File: src/rtl/two_bit_counter_pkg.sv
`default_nettype none
// ----------------------------------------------------------------------------
// two_bit_counter_pkg : count modes and Gray-ring successor for two_bit_counter
// Rev 1.0
// ----------------------------------------------------------------------------
package two_bit_counter_pkg;

  localparam int unsigned COUNT_W = 2;

  typedef enum logic [1:0] {
    MODE_UP   = 2'b00,
    MODE_DOWN = 2'b01,
    MODE_GRAY = 2'b10,
    MODE_HOLD = 2'b11
  } mode_e;

  // Ring order 00 -> 01 -> 11 -> 10 -> 00; any value is a valid entry point.
  function automatic logic [COUNT_W-1:0] gray_next(input logic [COUNT_W-1:0] cur);
    logic [COUNT_W-1:0] nxt;
    case (cur)
      2'b00:   nxt = 2'b01;
      2'b01:   nxt = 2'b11;
      2'b11:   nxt = 2'b10;
      default: nxt = 2'b00;
    endcase
    return nxt;
  endfunction

endpackage
`default_nettype wire

File: src/rtl/two_bit_counter_next.sv
`default_nettype none
// ----------------------------------------------------------------------------
// two_bit_counter_next : combinational next-state for the 2-bit counter
// Rev 1.0
// ----------------------------------------------------------------------------
module two_bit_counter_next
  import two_bit_counter_pkg::*;
(
  input  logic [COUNT_W-1:0] count,
  input  logic               en,
  input  logic [1:0]         select,
  output logic [COUNT_W-1:0] count_next
);

  always_comb begin
    count_next = count;
    if (en) begin
      case (mode_e'(select))
        MODE_UP:   count_next = count + 2'd1;
        MODE_DOWN: count_next = count - 2'd1;
        MODE_GRAY: count_next = gray_next(count);
        default:   count_next = count;
      endcase
    end
  end

endmodule
`default_nettype wire

File: src/rtl/two_bit_counter.sv
`default_nettype none
// ----------------------------------------------------------------------------
// two_bit_counter : 2-bit up/down/Gray/hold counter with registered match flag
// Rev 1.0
// ----------------------------------------------------------------------------
module two_bit_counter
  import two_bit_counter_pkg::*;
#(
  parameter logic [COUNT_W-1:0] RESET_VALUE = 2'b00
) (
  input  logic               Clk,
  input  logic               Reset,
  input  logic               En,
  input  logic [1:0]         select,
  input  logic [COUNT_W-1:0] Counter_Out,
  output logic               out1
);

  logic [COUNT_W-1:0] count_q;
  logic [COUNT_W-1:0] count_d;
  logic               out1_q;
  logic               out1_d;

  two_bit_counter_next u_next (
    .count      (count_q),
    .en         (En),
    .select     (select),
    .count_next (count_d)
  );

  // Compare against the value being loaded, so the flag lines up with the new count.
  always_comb begin
    out1_d = En & (count_d == Counter_Out);
  end

  always_ff @(posedge Clk) begin
    if (!Reset) begin
      count_q <= RESET_VALUE;
      out1_q  <= 1'b0;
    end else begin
      count_q <= count_d;
      out1_q  <= out1_d;
    end
  end

  assign out1 = out1_q;

endmodule
`default_nettype wire

File: config.mk
export PLATFORM = asap7
export DESIGN_NAME = two_bit_counter
export DESIGN_NICKNAME = d
export VERILOG_FILES = /design/src/rtl/two_bit_counter_pkg.sv /design/src/rtl/two_bit_counter_next.sv /design/src/rtl/two_bit_counter.sv
export SDC_FILE = /design/constraint.sdc
export NUM_CORES = 1
export LEC_CHECK = 0
export BUFFER_PORTS_ARGS = -buffer_cell BUFx2_ASAP7_75t_R
export CORE_AREA = 1.2 1.2 5.3 5.5
export CORNER = TC
export DETAILED_ROUTE_END_ITERATION = 8
export DIE_AREA = 0 0 6.5 6.7
export PLACE_DENSITY = 0.41
export SETUP_SLACK_MARGIN = 2.0
export SYNTH_ARGS = -nofsm -noshare
export SYNTH_HDL_FRONTEND = slang
export SYNTH_SLANG_ARGS = --single-unit
File: constraint.sdc
# times in ps, capacitances in fF
create_clock -name Clk -period 240 [get_ports Clk]
set_clock_uncertainty 20 [all_clocks]
set_input_delay 48 -clock Clk [delete_from_list [all_inputs] [get_ports Clk]]
set_output_delay 48 -clock Clk [all_outputs]
set_load 1 [all_outputs]
# After elaboration in Yosys (flattened, before gate mapping)
# Cells that the tools add are included.
dict set report word_totals {
  in_bits 7
  mem_count 0
  romBits 0
  latchBits 0
  mem_bits_rw 0
  reg_bits 3
}
dict set report op_classes {
  order_cmp 0
  n_shift 0
  n_eq_ne 5
  reduce_logical 2
  mux 3
  n_addsub 2
  n_div 0
  mul 0
  bitwise_logic 1
}
# op n
set op_table {}
lappend op_table {{$pmux W2 S3} 2}
lappend op_table {{$eq A2 B1 Y1 const B} 2}
lappend op_table {{$eq A2 B2 Y1 const B} 2}
lappend op_table {{$logic_not A2 Y1} 2}
lappend op_table {{$add A2 B1 Y2 const B} 1}
lappend op_table {{$eq A2 B2 Y1} 1}
lappend op_table {{$mux W2} 1}
lappend op_table {{$sub A2 B1 Y2 const B} 1}
lappend op_table {{$and A1 B1 Y1} 1}

# Depth between registers and ports, before layout
dict set report depth {
  ltp_word 6
  ltp_mapped 5
  depth_no_buf 5
}

# Modules after synthesis
# A second synthesis with hierarchy kept.
dict set report hier_totals {
  hier_cells 28
  hier_area_um2 3.106
}
# module instances area_per_inst_um2 cells_each
set modules_own_cells {}
lappend modules_own_cells {two_bit_counter 1 1.648 11}
lappend modules_own_cells {two_bit_counter_next 1 1.458 17}

# Worst setup path after synthesis
# Ideal clock, no wire load.
dict set report synth_timing {
  path_kind {reg2reg}
  startpoint {register count_q[0]}
  endpoint {register out1_q, in the netlist out1}
  setup_slack_ps 18.4
  setup_ps 21.3
  n_path_buf 0
  synth_period_minus_slack_ps 221.6
  required_ps 198.7
  path_stages_with_launch 6
  arrival_ps 180.3
  path_cell_list {DFFHQNx1 > INVx1 > AND2x2 > OA21x2 > OR3x1 > AOI221x1}
}
dict set report synth_between {
  elab_chain_cells 6
}
# item line
set synth_lines {}
lappend synth_lines {{from (decl)} two_bit_counter.sv:19} ;# logic [COUNT_W-1:0] count_q;
lappend synth_lines {{from (signal assigned)} two_bit_counter.sv:41} ;# count_q <= count_d;
lappend synth_lines {{$eq A2 B2 Y1, or another cell as far along} two_bit_counter_pkg.sv:20} ;# case (cur)
lappend synth_lines {{$pmux W2 S3} two_bit_counter_pkg.sv:20}
lappend synth_lines {{$pmux W2 S3} two_bit_counter_next.sv:18} ;# case (mode_e'(select))
lappend synth_lines {{$mux W2 (*)} two_bit_counter_next.sv:17} ;# if (en) begin
lappend synth_lines {{$eq A2 B2 Y1 (*)} two_bit_counter.sv:33} ;# out1_d = En & (count_d == Counter_Out);
lappend synth_lines {{$and A1 B1 Y1 (*)} two_bit_counter.sv:33}
lappend synth_lines {{to (signal assigned)} two_bit_counter.sv:42} ;# out1_q <= out1_d;
lappend synth_lines {{to (decl)} two_bit_counter.sv:21} ;# logic out1_q;
# Every way passes the cells marked *; elsewhere a longest branch is shown, timed or not.
# A chain may end at the register's enable or synchronous reset.

# Final worst setup path
# Ends and elaborated chain as after synthesis.

==> metrics.txt <==
row count=15; Die ar.=43.6 um2; Critical Path AT=225 ps; first-pass GRT wire length=114 um; vias after detailed routing=293; static leakage=0.00352 uW; max cap viols=0; crit end category=flip-flop; Die W=6.50 um; Core Region=16.4 um2; #FFs+latches synth=3; Seq pwr share=32.2%; crit-path max cell delay=71 ps; DR vias/cell=4.19; non-filler cells in the finished layout=70; CP max stage cell=DFFHQNx2; share of layout cells above drive strength 1=42.5%; Area Growth Syn to Fin=50.5%; ys flop type=DFFHQNx1; Initial Util=20.4%; critical path class=flip-flop to flip-flop; Worst Hold Class=input pin to flip-flop; Fin Hold WS=13.7 ps; WL M3=37 um; Detailed Place HPWL=63 um; data required time of the critical path=239 ps; pin count of the biggest net entering global routing=7; PwrDens=11500 nW/um2; Pre-antenna DRT Iters=2; peak supply drop=0.00319 V; mapped cell area=3.35 um2; sw frac=28.7%; final hold viol count=0; Slew headroom=87.4%; setup TNS after final layout=0 ps; M2 wire length=22 um; Clock transition at path regs=9 ps; Slew @ Worst Pin=40.4 ps; WL/cell=1.00 um; library cells used by synthesis=16; count leader, synth=INVx1; top cells by count, synth=5 x INVx1, 4 x AND3x1, 3 x DFFHQNx1; num ports=8; Warnings, synthesis=1; DRT iter0 DRCs=1; port buffer count=7; Synth area leader=DFFHQNx1; final WL=70 um; post-CTS repair timing setup buffer count=0; crit-path cells=AND2x4 -> OR4x1 -> AO21x1 -> AOI221x1; final setup violation count=0; TritonCTS clock tree=done; Syn Nets=36; vias in the first global route=318; NetSw=16.6 uW; Synth Instances=29; post-synthesis sequential area ratio=26.1%; GP Congestion=0.451; CTS H-tree lvls=1; Clock Path Buffers=2; Skew-Pair Late Insertion Delay=33 ps; Ant. Diodes=0; gr ovfl total=0; cts hold-fix bufs=0; status=finished, final reports clean; RSZ-0062 raised after global routing=false; clock network power share=41.3%; clk root buf=BUFx2; Worst setup SP type=flip-flop; Comb pwr share=26.5%; Slew Limit Fails=0; Synth top area share=26.1%; asr flop ratio synth=0%; Tot GR Track Use=2.15%; M4 WL=1 um; synthesized area per cell=0.116 um2; # DRC=0; Resized Gates After CTS=0; placed cell count=66; Final Critical Period=226 ps; f_max=4.42 GHz; CP Max Fanout=6; Synth area leaders=DFFHQNx1 26%, AND3x1 10%, OAI21x1 7.0%, INVx1 6.5%, AOI221x1 6.1%; CTS Buf Count=3; internal power=41.2 uW; Core Util, Final=30.8%; Die Ht=6.70 um; remaining antenna violation count=0; Tcrit/Tclk final=94.3%; fin nets=48; TritonCTS Sinks=3
[per-layer routing]
layer | part of all wire [%] | GRT usage, % | up-vias
M4 | 1.4 | 0.388 | 9
M6 | 0 | 0 | 0
M2 | 31 | 3.32 | 145
M5 | 13 | 2.06 | 0
M7 | 0 | 0 | -
M3 | 53 | 4.80 | 16
M1 | - | - | 123
[flip-flops by register name, indices dropped and copies added (netlist names)]
| name | count |
|---|---|
| count_q | 2 |
| out1 | 1 |
[cells by family (layout without fill, tap and decap cells)]
kind of cell           Yosys count  after routing  synth area share (%)
AOI/OAI and AO/OA                7              7                  24.3
buffers and inverters            5             16                  6.52
DFF                              3              3                  26.1
and+or+nand+nor                 14             14                  43.0
[through the flow]
stage / worst slack [ps] / total power (uW) / cell area (um2)
after global routing: 9.09 / 59.9 / 5.04
after global placement: 7.87 / 33.7 / 4.74
after detailed placement: 4.77 / 34.1 / 4.74
final: 13.7 / 57.9 / 5.04
after floorplan: 18.4 / 29.6 / 3.35
after CTS: 8.35 / 57.7 / 5.03
[layout make-up]
cell class	count	area, um2
Timing Repair Buffer	7	0.510
Sequential cell	3	0.889
Tap cell	30	0.875
Multi-Input combinational cell	21	2.26
Clock buffer	4	0.292
Fill cell	85	11.4
Inverter	5	0.219
[worst max-delay path, delay by kind of cell, from the launching register on]
| family | cells | cell delay [ps] |
|---|---|---|
| simple gates | 2 | 76 |
| flops | 1 | 71 |
| compound gates | 2 | 43 |
[worst paths after layout]
kind / start / to / slack [ps] / cells after the start
setup reg to reg: count_q[0] / out1 / 14 / 4
hold / removal: Reset / count_q[0] / 14 / 2
hold reg to reg: count_q[1] / count_q[0] / 69 / 2
setup / recovery: count_q[0] / out1 / 14 / 4
[layout by cell type (no fill, tap or decap), types with 2 or more instances in the layout]
cell type,Yosys,layout
AND3x1,4,4
AO21x1,2,2
BUFx2,0,11
DFFHQNx1,3,2
INVx1,5,5
OA21x2,2,2
OAI21x1,2,2
OR3x1,2,2
[power by group through the flow]
| stage | logic, uW | clock network [uW] | registers, uW |
|---|---|---|---|
| floorplan | 11.0 | 0 | 18.5 |
| global placement | 14.9 | 0 | 18.8 |
| detailed placement | 15.2 | 0 | 18.8 |
| CTS | 15.2 | 24.0 | 18.5 |
| global route | 16.1 | 25.0 | 18.8 |
| finish | 15.3 | 23.9 | 18.7 |
No activity file was read; power rests on OpenSTA's default activity.
